<file path="config.mk">
export PLATFORM = asap7
export DESIGN_NAME = rom_loader_flat
export DESIGN_NICKNAME = d
export VERILOG_FILES = /design/src/rtl/rom_loader_if.sv /design/src/rtl/rom_loader.sv /design/src/flat_wrapper.sv
export SDC_FILE = /design/constraint.sdc
export NUM_CORES = 1
export LEC_CHECK = 0
export ABC_AREA = 1
export BUFFER_PORTS_ARGS = -buffer_cell BUFx2_ASAP7_75t_R
export CAP_MARGIN = 20
export CORE_MARGIN = 1.5
export CORE_UTILIZATION = 29
export CORNER = WC
export CTS_BUF_LIST = BUFx16f_ASAP7_75t_R
export CTS_CLUSTER_SIZE = 14
export DETAILED_ROUTE_END_ITERATION = 10
export MAX_ROUTING_LAYER = M5
export PLACE_DENSITY = 0.46
export SYNTH_ARGS = -nofsm -noshare
export SYNTH_HDL_FRONTEND = slang
export SYNTH_SLANG_ARGS = --single-unit
</file>
<file path="constraint.sdc">
# times in ps, capacitances in fF
create_clock -name clk -period 730 [get_ports clk]
set_clock_uncertainty 5 [all_clocks]
set_input_delay 73 -clock clk [delete_from_list [all_inputs] [get_ports clk]]
set_output_delay 73 -clock clk [all_outputs]
set_load 5 [all_outputs]
</file>
<file path="src/rtl/rom_loader_if.sv">
// Boot-link byte stream in, ROM write port and load status out.
// master is the loader side; slave is the byte source / memory / core side.
interface rom_loader_if #(
  parameter int WORD_LENGTH = 32,
  parameter int XLEN        = 32
);
  logic                   Load_Start;
  logic [7:0]             Rx_Data;
  logic                   Rx_Valid;
  logic                   Rx_Ready;
  logic                   Wr_En;
  logic [XLEN-1:0]        Wr_Addr;
  logic [WORD_LENGTH-1:0] Wr_Data;
  logic                   Cpu_Hold;
  logic                   Load_Done;
  logic                   Load_Err;

  modport master (
    input  Load_Start, Rx_Data, Rx_Valid,
    output Rx_Ready, Wr_En, Wr_Addr, Wr_Data, Cpu_Hold, Load_Done, Load_Err
  );

  modport slave (
    output Load_Start, Rx_Data, Rx_Valid,
    input  Rx_Ready, Wr_En, Wr_Addr, Wr_Data, Cpu_Hold, Load_Done, Load_Err
  );
endinterface

</file>
<file path="src/rtl/rom_loader.sv">
// Boot loader: parses SYNC / count / data / XOR-checksum frames and writes
// little-endian instruction words to sequential ROM addresses from 0.
module rom_loader #(
  parameter int         WORD_LENGTH = 32,
  parameter int         ROM_DEPTH   = 2048,
  parameter int         XLEN        = 32,
  parameter logic [7:0] SYNC_BYTE   = 8'hA5
) (
  input logic         clk,
  input logic         Loader_Rst,
  rom_loader_if.master bus
);

  localparam int BYTES  = WORD_LENGTH / 8;
  localparam int BIDX_W = (BYTES > 1) ? $clog2(BYTES) : 1;
  localparam logic [BIDX_W-1:0] LAST_LANE = BIDX_W'(BYTES - 1);

  typedef enum logic [3:0] {
    S_IDLE, S_SYNC, S_CNT_L, S_CNT_H, S_DATA, S_WRITE, S_CHK, S_DONE, S_ERR
  } state_t;

  state_t                 state, state_next;
  logic                   rx_ready, wr_en, cpu_hold, accept;
  logic                   n_bad, last_word, last_lane;
  logic [31:0]            n_hdr;
  logic [7:0]             cnt_lo;
  logic [15:0]            word_cnt, word_idx;
  logic [BIDX_W-1:0]      byte_idx;
  logic [7:0]             checksum;
  logic [XLEN-1:0]        wr_addr;
  logic [WORD_LENGTH-1:0] wr_data;

  assign rx_ready  = (state == S_SYNC) || (state == S_CNT_L) || (state == S_CNT_H) ||
                     (state == S_DATA) || (state == S_CHK);
  assign cpu_hold  = rx_ready || (state == S_WRITE);
  assign wr_en     = (state == S_WRITE);
  assign accept    = bus.Rx_Valid && rx_ready;

  // Count is checked at full 32-bit width so large N never aliases into range.
  assign n_hdr     = {16'd0, bus.Rx_Data, cnt_lo};
  assign n_bad     = (n_hdr == 32'd0) || (n_hdr > 32'(ROM_DEPTH));
  assign last_word = (word_idx == word_cnt - 16'd1);
  assign last_lane = (byte_idx == LAST_LANE);

  always_ff @(posedge clk) begin
    if (Loader_Rst) state <= S_IDLE;
    else            state <= state_next;
  end

  always_comb begin
    state_next = state;
    case (state)
      S_IDLE, S_DONE, S_ERR: if (bus.Load_Start) state_next = S_SYNC;
      S_SYNC:  if (accept && (bus.Rx_Data == SYNC_BYTE)) state_next = S_CNT_L;
      S_CNT_L: if (accept) state_next = S_CNT_H;
      S_CNT_H: if (accept) state_next = n_bad ? S_ERR : S_DATA;
      S_DATA:  if (accept && last_lane) state_next = S_WRITE;
      S_WRITE: state_next = last_word ? S_CHK : S_DATA;
      S_CHK:   if (accept) state_next = (bus.Rx_Data == checksum) ? S_DONE : S_ERR;
      default: state_next = S_IDLE;
    endcase
  end

  always_ff @(posedge clk) begin
    if (Loader_Rst) begin
      cnt_lo   <= '0;
      word_cnt <= '0;
      word_idx <= '0;
      byte_idx <= '0;
      checksum <= '0;
      wr_addr  <= '0;
      wr_data  <= '0;
    end else begin
      case (state)
        S_IDLE, S_DONE, S_ERR: begin
          if (bus.Load_Start) begin
            word_idx <= '0;
            byte_idx <= '0;
            checksum <= '0;
          end
        end
        S_CNT_L: if (accept) cnt_lo <= bus.Rx_Data;
        S_CNT_H: if (accept) word_cnt <= {bus.Rx_Data, cnt_lo};
        S_DATA: begin
          if (accept) begin
            wr_data[8*byte_idx +: 8] <= bus.Rx_Data;
            checksum <= checksum ^ bus.Rx_Data;
            byte_idx <= last_lane ? '0 : byte_idx + BIDX_W'(1);
            // Address is latched with the final byte so it is stable for the write cycle.
            if (last_lane) wr_addr <= XLEN'(word_idx);
          end
        end
        S_WRITE: if (!last_word) word_idx <= word_idx + 16'd1;
        default: ;
      endcase
    end
  end

  assign bus.Rx_Ready  = rx_ready;
  assign bus.Wr_En     = wr_en;
  assign bus.Wr_Addr   = wr_addr;
  assign bus.Wr_Data   = wr_data;
  assign bus.Cpu_Hold  = cpu_hold;
  assign bus.Load_Done = (state == S_DONE);
  assign bus.Load_Err  = (state == S_ERR);

endmodule

</file>
<file path="src/flat_wrapper.sv">
// flat-port wrapper written by rule: the top's interface ports become plain ports
module rom_loader_flat 
#(
  parameter int         WORD_LENGTH = 32,
  parameter int         ROM_DEPTH   = 2048,
  parameter int         XLEN        = 32,
  parameter logic [7:0] SYNC_BYTE   = 8'hA5
)
  (clk, Loader_Rst, bus_Load_Start, bus_Rx_Data, bus_Rx_Valid, bus_Rx_Ready, bus_Wr_En, bus_Wr_Addr, bus_Wr_Data, bus_Cpu_Hold, bus_Load_Done, bus_Load_Err);
  rom_loader_if #(.WORD_LENGTH(WORD_LENGTH), .XLEN(XLEN)) bus_i ();
  input logic clk;
  input logic Loader_Rst;
  input wire logic [$bits(bus_i.Load_Start)-1:0] bus_Load_Start;
  input wire logic [$bits(bus_i.Rx_Data)-1:0] bus_Rx_Data;
  input wire logic [$bits(bus_i.Rx_Valid)-1:0] bus_Rx_Valid;
  output wire logic [$bits(bus_i.Rx_Ready)-1:0] bus_Rx_Ready;
  output wire logic [$bits(bus_i.Wr_En)-1:0] bus_Wr_En;
  output wire logic [$bits(bus_i.Wr_Addr)-1:0] bus_Wr_Addr;
  output wire logic [$bits(bus_i.Wr_Data)-1:0] bus_Wr_Data;
  output wire logic [$bits(bus_i.Cpu_Hold)-1:0] bus_Cpu_Hold;
  output wire logic [$bits(bus_i.Load_Done)-1:0] bus_Load_Done;
  output wire logic [$bits(bus_i.Load_Err)-1:0] bus_Load_Err;
  assign bus_i.Load_Start = bus_Load_Start;
  assign bus_i.Rx_Data = bus_Rx_Data;
  assign bus_i.Rx_Valid = bus_Rx_Valid;
  assign bus_Rx_Ready = bus_i.Rx_Ready;
  assign bus_Wr_En = bus_i.Wr_En;
  assign bus_Wr_Addr = bus_i.Wr_Addr;
  assign bus_Wr_Data = bus_i.Wr_Data;
  assign bus_Cpu_Hold = bus_i.Cpu_Hold;
  assign bus_Load_Done = bus_i.Load_Done;
  assign bus_Load_Err = bus_i.Load_Err;
  rom_loader #(.WORD_LENGTH(WORD_LENGTH), .ROM_DEPTH(ROM_DEPTH), .XLEN(XLEN), .SYNC_BYTE(SYNC_BYTE)) u_core (.clk(clk), .Loader_Rst(Loader_Rst), .bus(bus_i));
endmodule
</file>
# [Word-level counts from Yosys, hierarchy flattened]
# Index checks and enable logic that the tools add are counted.
[word_totals] register_bits=102 output_inout_bits=69
[classes] add_sub_neg=4 order_cmp=1 n_eq_ne=20 shifts=2 muxes=21 bitwise=1 reduce_logical=21
[ops] cell="$neg A5 Y34" count=1
[ops] cell="$shift A8 B34 Y32 const A" count=1
[ops] cell="$shiftx A8 B34 Y32" count=1
[ops] cell="$bwmux W32" count=1
[ops] cell="$logic_not A32 Y1" count=1
[ops] cell="$mux W16" count=2
[ops] cell="$mux W4" count=8
[ops] cell="$pmux W16 S2" count=1
[ops] cell="$pmux W4 S7" count=1
[ops] cell="$add A16 B1 Y16 const B" count=1
[ops] cell="$eq A16 B16 Y1" count=1
[ops] cell="$eq A4 B3 Y1 const B" count=4
[ops] cell="$gt A16 B12 Y1 const B" count=1
[ops] cell="$mux W8" count=2
[ops] cell="$pmux W8 S2" count=1
[ops] cell="$sub A16 B1 Y16 const B" count=1
[ops] cell="$reduce_and A3 Y1" count=3
[ops] cell="$eq A4 B2 Y1 const B" count=2
[ops] cell="$eq A8 B8 Y1" count=1
[ops] cell="$eq A8 B8 Y1 const B" count=1
[ops] cell="$mux W2" count=4
[ops] cell="$ne A2 B1 Y1 const B" count=4
[ops] cell="$ne A2 B2 Y1 const B" count=4
[ops] cell="$xor A8 B8 Y8" count=1
[ops] cell="12 further kinds" count=22

# [Longest topological paths before layout]
# Gate-level depths: netlist of the first run.
[logic_depth] depth_word=9 depth_mapped=14 mapped_depth_nobuf=13

# [Worst setup path before layout of the first run]
# OpenSTA, ideal clock, no wires.
[synth_timing] path_kind="register to register" startpoint="reg u_core.word_cnt[0]" endpoint="reg u_core.word_idx[5]" setup_ps=29.7 arrival_ps=551.9 t_required_ps=695.3 setup_slack_ps=143.4 stages_incl_launch_ff=14 cell_sequence="DFFHQNx1 -> BUFx12f -> NAND2x2 -> NOR2x2 -> NAND2x2 -> NOR2x2 -> NAND3x2 -> NAND2x1 -> XOR2x2 -> NOR2x1 -> AOI21x1 -> BUFx3 -> NOR2x1 -> NOR2x2"
[synth_via] elab_chain_len=4
[synth_lines] item="start: declaration" line="rom_loader.sv:27" text="logic [15:0] word_cnt, word_idx;"
[synth_lines] item="start signal: assignment" line="rom_loader.sv:83" text="S_CNT_H: if (accept) word_cnt <= {bus.Rx_Data, cnt_lo};"
[synth_lines] item="$sub A16 B1 Y16" line="rom_loader.sv:42" text="assign last_word = (word_idx == word_cnt - 16'd1);"
[synth_lines] item="$eq A16 B16 Y1" line="rom_loader.sv:42"
[synth_lines] item="$ne A2 B2 Y1 (no source line)"
[synth_lines] item="$reduce_and A3 Y1 (no source line)"
[synth_lines] item="end signal: assignment" line="rom_loader.sv:93" text="S_WRITE: if (!last_word) word_idx <= word_idx + 16'd1;"
[synth_lines] item="end: declaration" line="rom_loader.sv:27"
# No other way between the ends.
# A chain may end at the register's enable or synchronous reset.

# [Worst setup path in the final report of the first run]
[layout_timing] startpoint="reg u_core.word_cnt[2]" endpoint="reg u_core.word_idx[6]"
# The elaborated chain is that of the path after synthesis.

==> impl_metrics.env, run 1 <==
export IMPL_status="finished clean"
export IMPL_core_area_sq_um=339
export IMPL_ys_warn_count=1
export IMPL_setup_tns_ps=0
export IMPL_io_buffers=64
export IMPL_cts_root_buf="BUFx16f"
export IMPL_crit_type="reg2reg"
export IMPL_finalSetupViolCount=0
export IMPL_min_delay_start="Loader_Rst"
export IMPL_gp_congestion=0.581
export IMPL_syn_area_sq_um=99.1
export IMPL_slowest_delay_ps=125
export IMPL_initial_core_util_pct=29.2
export IMPL_critPathCapture="u_core.word_idx[6]"
export IMPL_num_io_pins=81
export IMPL_power_leakage_nw=1320
export IMPL_worstSkewPairLatency_ps=74
export IMPL_nNetsFinal=851
export IMPL_first_iter_violations=168
export IMPL_fmax_mhz=1590
export IMPL_cts_made_buffers=9
export IMPL_postCtsSetupBuffers=0
export IMPL_min_path_type="in2reg"
export IMPL_crit_path_end_kind="register"
export IMPL_grt_ovfl_total=0
export IMPL_design_area_sq_um=104
export IMPL_peakVddDrop_v=0.00191
export IMPL_crit_required_ps=771
export IMPL_vias=6162
export IMPL_die_w_um=21.5
export IMPL_drv_cap=0
export IMPL_critPathLaunch="u_core.word_cnt[2]"
export IMPL_clkTransAtPathRegs_ps=21
export IMPL_cts_buffer_depth=2
export IMPL_rows=68
export IMPL_hpwl_um=1620
export IMPL_crit_path_cell_trace="INVx1 -> NOR2x2 -> NAND2x2 -> NOR2x2 -> NAND3x2 -> INVx1 -> OAI21x1 -> NAND2x1 -> NAND2x1 -> OAI21x1 -> BUFx3 -> AND2x2 -> NOR2x1"
export IMPL_cts_tree="built"
export IMPL_crit_slowest_cell="DFFHQNx1"
export IMPL_dr_pass1_iters=4
export IMPL_r2r_end="u_core.word_idx[6]"
export IMPL_cts_max_level=3
export IMPL_timing_final_hold_violations=0
export IMPL_power_density_nw_per_um2=5280
export IMPL_grt_max_degree=70
export IMPL_viasPerCell=6.29
export IMPL_layout_common_cells="139 x INVx1, 139 x NAND2x1, 102 x DFFHQNx1, 78 x OA211x2, 74 x BUFx2"
export IMPL_yosysUniqueCellTypes=32
export IMPL_avgSynthCellArea_sq_um=0.114
export IMPL_tightest_slew_ps=224
export IMPL_place_area_sq_um=99.4
export IMPL_grt_first_pass_wirelength_um=3220
export IMPL_ys_ff_latch=102
export IMPL_ant_nets=0
export IMPL_period_share_pct=86.4
export IMPL_routed_wl_um=2090
export IMPL_period_needed_ps=631
export IMPL_post_cts_resized=0
export IMPL_hold_buffers=0
export IMPL_rsz0062_at_grt="no"
export IMPL_slew_viol_final=0
export IMPL_ys_seq_area_share_pct=30.0
export IMPL_die_area_sq_um=462
export IMPL_layout_drive_gt1_share_pct=29.4
export IMPL_start_kind="register"
export IMPL_n_antenna_cell=0
export IMPL_syn_inst=868
export IMPL_die_h_um=21.5
export IMPL_syn_to_final_growth_pct=4.72
export IMPL_wl_per_cell_um=2.13
export IMPL_crit_fanout=17
export IMPL_slew_headroom_pct=30.1
export IMPL_r2r_start="u_core.word_cnt[2]"
export IMPL_grt_pass1_vias=5856
export IMPL_r2r_slack_ps=99
export IMPL_cts_sinks=102
export IMPL_grtUsageTotal_pct=7.28
export IMPL_cp_arrival_ps=672
export IMPL_async_flop_share_pct=0
export IMPL_drc=0
export IMPL_ys_flop_type="DFFHQNx1"
export IMPL_r2r_cells=13
## kinds of logic (layout without fill, tap and decap cells)
family / count (synthesis) / after routing / synth area share (%)
and+or+nand+nor: 299 / 299 / 29.7
AOI/OAI and AO/OA: 161 / 161 / 18.5
DFF: 102 / 102 / 30.0
buffers and inverters: 273 / 234 / 16.5
other: 1 / 16 / 0.0441
xor gates and xnor gates: 32 / 32 / 5.19
## critical path: cells and delay by family, from the launching register on
| kind | cells | cell delay (ps) |
|---|---|---|
| buf+inv | 3 | 134 |
| flops | 1 | 125 |
| simple gates | 8 | 291 |
| compound gates | 2 | 39 |
## final cells by class
cell class,instances,area [sq um]
clock buffers,11,3.53
inverters,139,6.11
well taps,136,3.97
flip-flops and latches,102,29.7
tie cells,16,0.700
clock inverters,5,0.904
fillers,1638,235
multi-input cells,492,53.0
repair buffers,79,5.89
## cells in the mapped netlist, drive strengths merged, types with 5 or more instances
master | instances | area (sq um)
OAI21 | 35 | 4.08
NOR3 | 9 | 1.44
NAND3 | 20 | 3.47
AND2 | 23 | 2.01
DFFHQN | 102 | 29.7
INV | 139 | 6.08
XOR2 | 22 | 3.54
BUF | 134 | 10.3
NOR2 | 76 | 7.29
AOI21 | 22 | 2.57
OA211 | 78 | 9.10
XNOR2 | 10 | 1.60
NAND2 | 141 | 12.5
AND3 | 16 | 1.40
AND4 | 7 | 0.714
AO21 | 16 | 1.40
OA21 | 5 | 0.510
## worst min-delay path by stage
| stage | end | cells after the start |
|---|---|---|
| after detailed placement | u_core.checksum[1] | 2 |
| after global placement | u_core.checksum[6] | 2 |
| after floorplan | u_core.state[1] | 2 |
| after CTS | u_core.state[2] | 3 |
| after global routing | u_core.state[2] | 3 |
| final | u_core.state[2] | 3 |
## per-stage QoR
| stage | power, mW | utilization (%) | std cells | hold WS, ps | worst slack, ps |
|---|---|---|---|---|---|
| after floorplan | 0.393 | - | 883 | 81.2 | 143 |
| after global placement | 0.414 | 29.3 | 964 | 103 | 108 |
| after detailed placement | 0.413 | 29.3 | 964 | 104 | 104 |
| after CTS | 0.553 | 30.6 | 980 | 46.4 | 103 |
| after global routing | 0.569 | 30.6 | 980 | 46.0 | 71.2 |
| final | 0.548 | 30.6 | 980 | 45.2 | 99.2 |
## metal layers
| layer | global-route usage [%] | routed length (um) | part of all wire (%) | up-vias |
|---|---|---|---|---|
| M6 | - | 0 | 0 | 0 |
| M2 | 12.3 | 878 | 42 | 3347 |
| M5 | 1.52 | 63 | 3.0 | 0 |
| M3 | 11.6 | 1050 | 50 | 185 |
| M4 | 1.73 | 101 | 4.8 | 61 |
| M1 | - | - | - | 2569 |
| M7 | - | 0 | 0 | - |
## flip-flops by register name, indices dropped and copies added (netlist names)
signal / flops
u_core.cnt_lo: 8
u_core.word_cnt: 16
u_core.byte_idx: 2
u_core.bus.Wr_Data: 32
u_core.checksum: 8
u_core.word_idx: 16
u_core.state: 4
u_core.bus.Wr_Addr: 16
## power by group
| group | total [mW] | leakage (nW) | internal (mW) | switching (mW) |
|---|---|---|---|---|
| clock | 0.141 | 86.8 | 0.0843 | 0.0563 |
| sequential | 0.175 | 260 | 0.157 | 0.0178 |
| combinational | 0.232 | 974 | 0.0938 | 0.137 |
(Power assumes the default switching activity.)
==> inputs of run 2 (changes only) <==
ABC_AREA = not set   (was 1)
CAP_MARGIN = 10   (was 20)
HOLD_SLACK_MARGIN = 15.0   (was not set)
==> impl_metrics.env, run 2 <==
export IMPL_status="finished clean"
export IMPL_yosysUniqueCellTypes=42
export IMPL_drv_cap=0
export IMPL_power_switching_mw=0.168
export IMPL_period_needed_ps=643
export IMPL_post_cts_resized=0
export IMPL_critical_path_buf_inv_count=0
export IMPL_ys_seq_area_share_pct=32.4
export IMPL_place_inst=863
export IMPL_routed_wl_um=1990
export IMPL_critical_path_top_delay_family="simple AND/OR/NAND/NOR gates"
export IMPL_rows=65
export IMPL_min_path_type="in2reg"
export IMPL_tightest_slew_ps=219
export IMPL_wl_m2_um=892
export IMPL_synth_area_leaders="DFFHQNx1 32%, BUFx2 11%, OA211x2 10%"
export IMPL_grt_pass1_vias=5536
export IMPL_first_iter_violations=155
export IMPL_rsz0062_at_grt="no"
export IMPL_timing_final_hold_violations=0
export IMPL_initial_core_util_pct=29.4
export IMPL_synthTopCellsByCount="139 x BUFx2, 102 x DFFHQNx1, 97 x INVx1"
export IMPL_core_area_sq_um=312
export IMPL_ant_nets=0
export IMPL_synthSimpleGateAreaFrac_pct=23.0
export IMPL_crit_path_cell_trace="AND4x1 -> AND3x1 -> NOR2x1 -> OR5x1 -> OR5x2 -> OA211x2 -> AO21x2"
export IMPL_cts_max_level=3
export IMPL_grtUsageTotal_pct=7.21
export IMPL_cts_root_buf="BUFx16f"
export IMPL_hold_buffers=0
export IMPL_syn_to_final_growth_pct=4.77
export IMPL_ys_flop_type="DFFHQNx1"
export IMPL_hpwl_um=1400
export IMPL_ys_ff_latch=102
export IMPL_power_density_nw_per_um2=4870
export IMPL_cts_sinks=102
export IMPL_die_w_um=20.8
export IMPL_period_share_pct=88.0
export IMPL_syn_inst=784
export IMPL_synth_compound_area_share_pct=22.3
export IMPL_m3RoutedLength_um=926
export IMPL_n_antenna_cell=0
export IMPL_io_buffers=64
export IMPL_grt_ovfl_total=0
export IMPL_avgSynthCellArea_sq_um=0.117
export IMPL_dr_pass1_iters=5
export IMPL_slowest_delay_ps=129
export IMPL_syn_area_sq_um=91.7
export IMPL_crit_required_ps=787
export IMPL_p_total_mw=0.468
export IMPL_crit_fanout=16
export IMPL_cts_tree="built"
export IMPL_fmax_mhz=1560
export IMPL_cp_arrival_ps=700
export IMPL_crit_slowest_cell="OR5x2"
export IMPL_power_leakage_nw=1340
export IMPL_slew_headroom_pct=31.5
export IMPL_die_h_um=20.8
export IMPL_cts_buffer_depth=2
export IMPL_grt_max_degree=39
export IMPL_ys_warn_count=1
export IMPL_async_flop_share_pct=0
export IMPL_num_io_pins=81
export IMPL_whs_ps=42.9
export IMPL_gp_congestion=0.593
export IMPL_p_seq_share_pct=33.6
export IMPL_p_clk_share_pct=29.9
export IMPL_synthXorXnorAreaFrac_pct=5.09
export IMPL_vias=6070
export IMPL_largest_register_ffs=32
export IMPL_clkTransAtPathRegs_ps=22
export IMPL_die_area_sq_um=432
export IMPL_setup_tns_ps=0
export IMPL_crit_path_end_kind="register"
export IMPL_synth_adder_area_share_pct=0
export IMPL_layout_drive_gt1_share_pct=36.2
export IMPL_final_common_cell="DFFHQNx1"
export IMPL_start_kind="register"
export IMPL_power_frac_comb_pct=36.5
export IMPL_peakVddDrop_v=0.00145
export IMPL_intPower_mw=0.299
export IMPL_yosysMostFrequentCell="BUFx2"
export IMPL_synth_comb_area_leader="simple AND/OR/NAND/NOR gates"
export IMPL_viasPerCell=6.91
export IMPL_cts_made_buffers=9
export IMPL_wl_per_cell_um=2.27
export IMPL_synth_top_cell_area_share_pct=32.4
export IMPL_nNetsFinal=756
export IMPL_instances_no_fill=879
export IMPL_synth_top_area_cell="DFFHQNx1"
export IMPL_switching_share_pct=35.8
export IMPL_postCtsSetupBuffers=0
export IMPL_wl_m4_um=115
export IMPL_drc=0
export IMPL_crit_type="reg2reg"
export IMPL_worstSkewPairLatency_ps=71
export IMPL_layout_common_cells="102 x DFFHQNx1, 96 x INVx1, 82 x NAND2x1, 79 x OA211x2, 77 x BUFx2"
export IMPL_finalSetupViolCount=0
export IMPL_slew_viol_final=0
export IMPL_grt_first_pass_wirelength_um=3020
==> run 2: cell count changes in the layout (fill, tap and decap cells not counted), sizes merged, moves of 11 or more <==
cell	before	now
OR3	2	29
NOR2	76	12
AND2	23	12
AO21	16	36
OR2	1	16
NAND2	141	83
NAND3	20	1
OA21	5	25
INV	142	100
OAI21	35	5
==> run 2: routing by layer <==
| metal | vias to the layer above | part of all wire [%] | global-route usage (%) |
|---|---|---|---|
| M4 | 57 | 5.8 | 1.82 |
| M5 | 0 | 3.0 | 1.56 |
| M2 | 3316 | 45 | 13.2 |
| M1 | 2452 | - | - |
| M7 | - | 0 | - |
| M3 | 245 | 46 | 10.5 |
| M6 | 0 | 0 | - |
==> run 2: area by class of cell <==
cell class,instances,area (sq um)
fillers,1492,216
multi-input cells,435,46.2
flip-flops and latches,102,29.7
repair buffers,81,6.08
inverters,99,4.52
well taps,130,3.79
clock buffers,9,2.89
clock inverters,7,2.16
tie cells,16,0.700
==> run 2: power groups by stage <==
stage	registers (mW)	clock network [mW]	logic, mW
2_1_floorplan	0.160	0	0.165
3_3_place_gp	0.162	0	0.172
3_5_place_dp	0.162	0	0.172
4_1_cts	0.157	0.142	0.172
5_1_grt	0.158	0.147	0.181
6_report	0.157	0.140	0.171
==> run 2: final timing paths <==
| path | startpoint | end | slack [ps] | cells after the start |
|---|---|---|---|---|
| worst max-delay path | u_core.word_cnt[7] | u_core.word_idx[1] | 87 | 7 |
| worst min-delay path | Loader_Rst | u_core.byte_idx[1] | 43 | 2 |
| worst max register to register | u_core.word_cnt[7] | u_core.word_idx[1] | 87 | 7 |
| worst min register to register | u_core.checksum[2] | u_core.checksum[2] | 105 | 2 |
==> run 2: kinds of logic after synthesis <==
| group | Yosys count |
|---|---|
| other cells | 1 |
| xor+xnor | 29 |
| simple gates | 225 |
| compound gates | 181 |
| flops | 102 |
| buf+inv | 246 |
==> run 2: worst reg2reg max path: stages (launching register included) <==
cell,delay [ps]
DFFHQNx1,107
AND4x1,102
AND3x1,70
NOR2x1,26
OR5x1,73
OR5x2,130
OA211x2,83
AO21x2,40
==> run 2: metrics by stage <==
| step | instance area (sq um) | worst slack (ps) | utilization, % |
|---|---|---|---|
| 6_report | 96.1 | 87.4 | 30.8 |
| 5_1_grt | 96.1 | 64.9 | 30.8 |
| 4_1_cts | 96.1 | 91.3 | 30.8 |
| 3_5_place_dp | 91.1 | 100 | 29.2 |
| 3_3_place_gp | 91.1 | 103 | 29.2 |
| 2_1_floorplan | 92.4 | 154 | - |
==> inputs of run 3 (changes only) <==
MAX_ROUTING_LAYER = not set   (was M5)
REMOVE_ABC_BUFFERS = 1   (was not set)
clock period = 798 ps   (was 730 ps; I/O delays follow)
==> impl_metrics.env, run 3 (synthesized netlist as in run 2, its figures left out) <==
export IMPL_status="finished clean"
export IMPL_crit_type="reg2reg"
export IMPL_crit_slowest_cell="OR5x2"
export IMPL_timing_final_hold_violations=0
export IMPL_rows=65
export IMPL_power_switching_mw=0.145
export IMPL_slew_viol_final=0
export IMPL_grtUsageTotal_pct=5.55
export IMPL_post_cts_resized=0
export IMPL_num_io_pins=81
export IMPL_die_w_um=20.8
export IMPL_start_kind="register"
export IMPL_slowest_delay_ps=130
export IMPL_power_density_nw_per_um2=4420
export IMPL_cts_buffer_depth=2
export IMPL_intPower_mw=0.270
export IMPL_first_iter_violations=156
export IMPL_cts_max_level=3
export IMPL_m3RoutedLength_um=879
export IMPL_die_h_um=20.8
export IMPL_cts_sinks=102
export IMPL_viasPerCell=6.99
export IMPL_dr_pass1_iters=4
export IMPL_wl_m2_um=888
export IMPL_cts_root_buf="BUFx16f"
export IMPL_slew_headroom_pct=30.4
export IMPL_drv_cap=0
export IMPL_clkTransAtPathRegs_ps=21
export IMPL_largest_register_ffs=32
export IMPL_core_area_sq_um=312
export IMPL_routed_wl_um=1960
export IMPL_setup_tns_ps=0
export IMPL_grt_ovfl_total=0
export IMPL_instances_no_fill=868
export IMPL_die_area_sq_um=432
export IMPL_wl_per_cell_um=2.26
export IMPL_switching_share_pct=34.8
export IMPL_crit_path_end_kind="register"
export IMPL_drc=0
export IMPL_layout_drive_gt1_share_pct=35.2
export IMPL_nNetsFinal=745
export IMPL_n_antenna_cell=0
export IMPL_p_seq_share_pct=35.6
export IMPL_crit_required_ps=853
export IMPL_critical_path_top_delay_family="simple AND/OR/NAND/NOR gates"
export IMPL_place_inst=852
export IMPL_vias=6069
export IMPL_critical_path_buf_inv_count=0
export IMPL_finalSetupViolCount=0
export IMPL_grt_first_pass_wirelength_um=3050
export IMPL_period_needed_ps=658
export IMPL_cts_tree="built"
export IMPL_ant_nets=0
export IMPL_layout_common_cells="102 x DFFHQNx1, 96 x INVx1, 82 x NAND2x1, 79 x OA211x2, 68 x BUFx2"
export IMPL_initial_core_util_pct=29.4
export IMPL_postCtsSetupBuffers=0
export IMPL_min_path_type="in2reg"
export IMPL_tightest_slew_ps=223
export IMPL_grt_max_degree=73
export IMPL_wl_m4_um=158
export IMPL_hold_buffers=0
export IMPL_power_frac_comb_pct=36.1
export IMPL_hpwl_um=1360
export IMPL_cp_arrival_ps=713
export IMPL_setup_slack_ps=140
export IMPL_p_clk_share_pct=28.3
export IMPL_worstSkewPairLatency_ps=70
export IMPL_fmax_mhz=1520
export IMPL_period_share_pct=82.4
export IMPL_grt_pass1_vias=5528
export IMPL_rsz0062_at_grt="no"
export IMPL_syn_to_final_growth_pct=2.65
export IMPL_final_common_cell="DFFHQNx1"
export IMPL_peakVddDrop_v=0.00156
export IMPL_gp_congestion=0.554
export IMPL_place_ws_ps=143
export IMPL_cts_made_buffers=9
export IMPL_power_leakage_nw=1310
export IMPL_crit_path_cell_trace="AND5x2 -> AND3x1 -> NOR2x1 -> OR5x1 -> OR5x2 -> OA211x2 -> AO21x2"
export IMPL_crit_fanout=16
export IMPL_p_total_mw=0.416
export IMPL_io_buffers=64
-- run 3: changes by cell type in the layout (fill, tap and decap cells not counted), sizes merged --
cell,before,now
BUF,90,79
CKINVDC,6,2
INV,100,104
-- run 3: cell type report --
cell class / instances / area [sq um]
multi-input combinational: 435 / 46.2
fill: 1445 / 218
tie: 16 / 0.700
sequential: 102 / 29.7
tap: 130 / 3.79
timing repair buffer: 70 / 5.16
clock inverter: 7 / 1.14
clock buffer: 9 / 2.89
inverter: 99 / 4.52
-- run 3: power by group through the flow --
stage          combinational (mW)  sequential (mW)  clock [mW]
5_1_grt                     0.159            0.149       0.124
4_1_cts                     0.151            0.148       0.120
3_5_place_dp                0.151            0.152           0
3_3_place_gp                0.151            0.152           0
6_report                    0.150            0.148       0.118
2_1_floorplan               0.126            0.151           0
-- run 3: metrics by stage --
| step | utilization, % | area, sq um | hold slack, ps |
|---|---|---|---|
| 2_1_floorplan | - | 81.2 | 66.1 |
| 3_3_place_gp | 28.9 | 90.1 | 104 |
| 3_5_place_dp | 28.9 | 90.1 | 103 |
| 4_1_cts | 30.2 | 94.2 | 76.9 |
| 5_1_grt | 30.2 | 94.2 | 78.7 |
| 6_report | 30.2 | 94.2 | 80.8 |
-- run 3: routing by layer --
metal	up-vias	part of all wire, %	GRT usage [%]
M7	-	0	0
M3	247	45	10.3
M5	0	1.7	1.07
M1	2430	-	-
M6	0	0	0
M4	38	8.1	2.41
M2	3354	45	13.4
-- run 3: worst paths after layout --
path / from / to / slack, ps / depth (start not counted)
setup / recovery: u_core.word_cnt[0] / u_core.word_idx[1] / 140 / 7
hold / removal: bus_Rx_Data[4] / u_core.bus.Wr_Data[4] / 81 / 2
setup reg to reg: u_core.word_cnt[0] / u_core.word_idx[1] / 140 / 7
hold reg to reg: u_core.checksum[4] / u_core.checksum[4] / 104 / 2
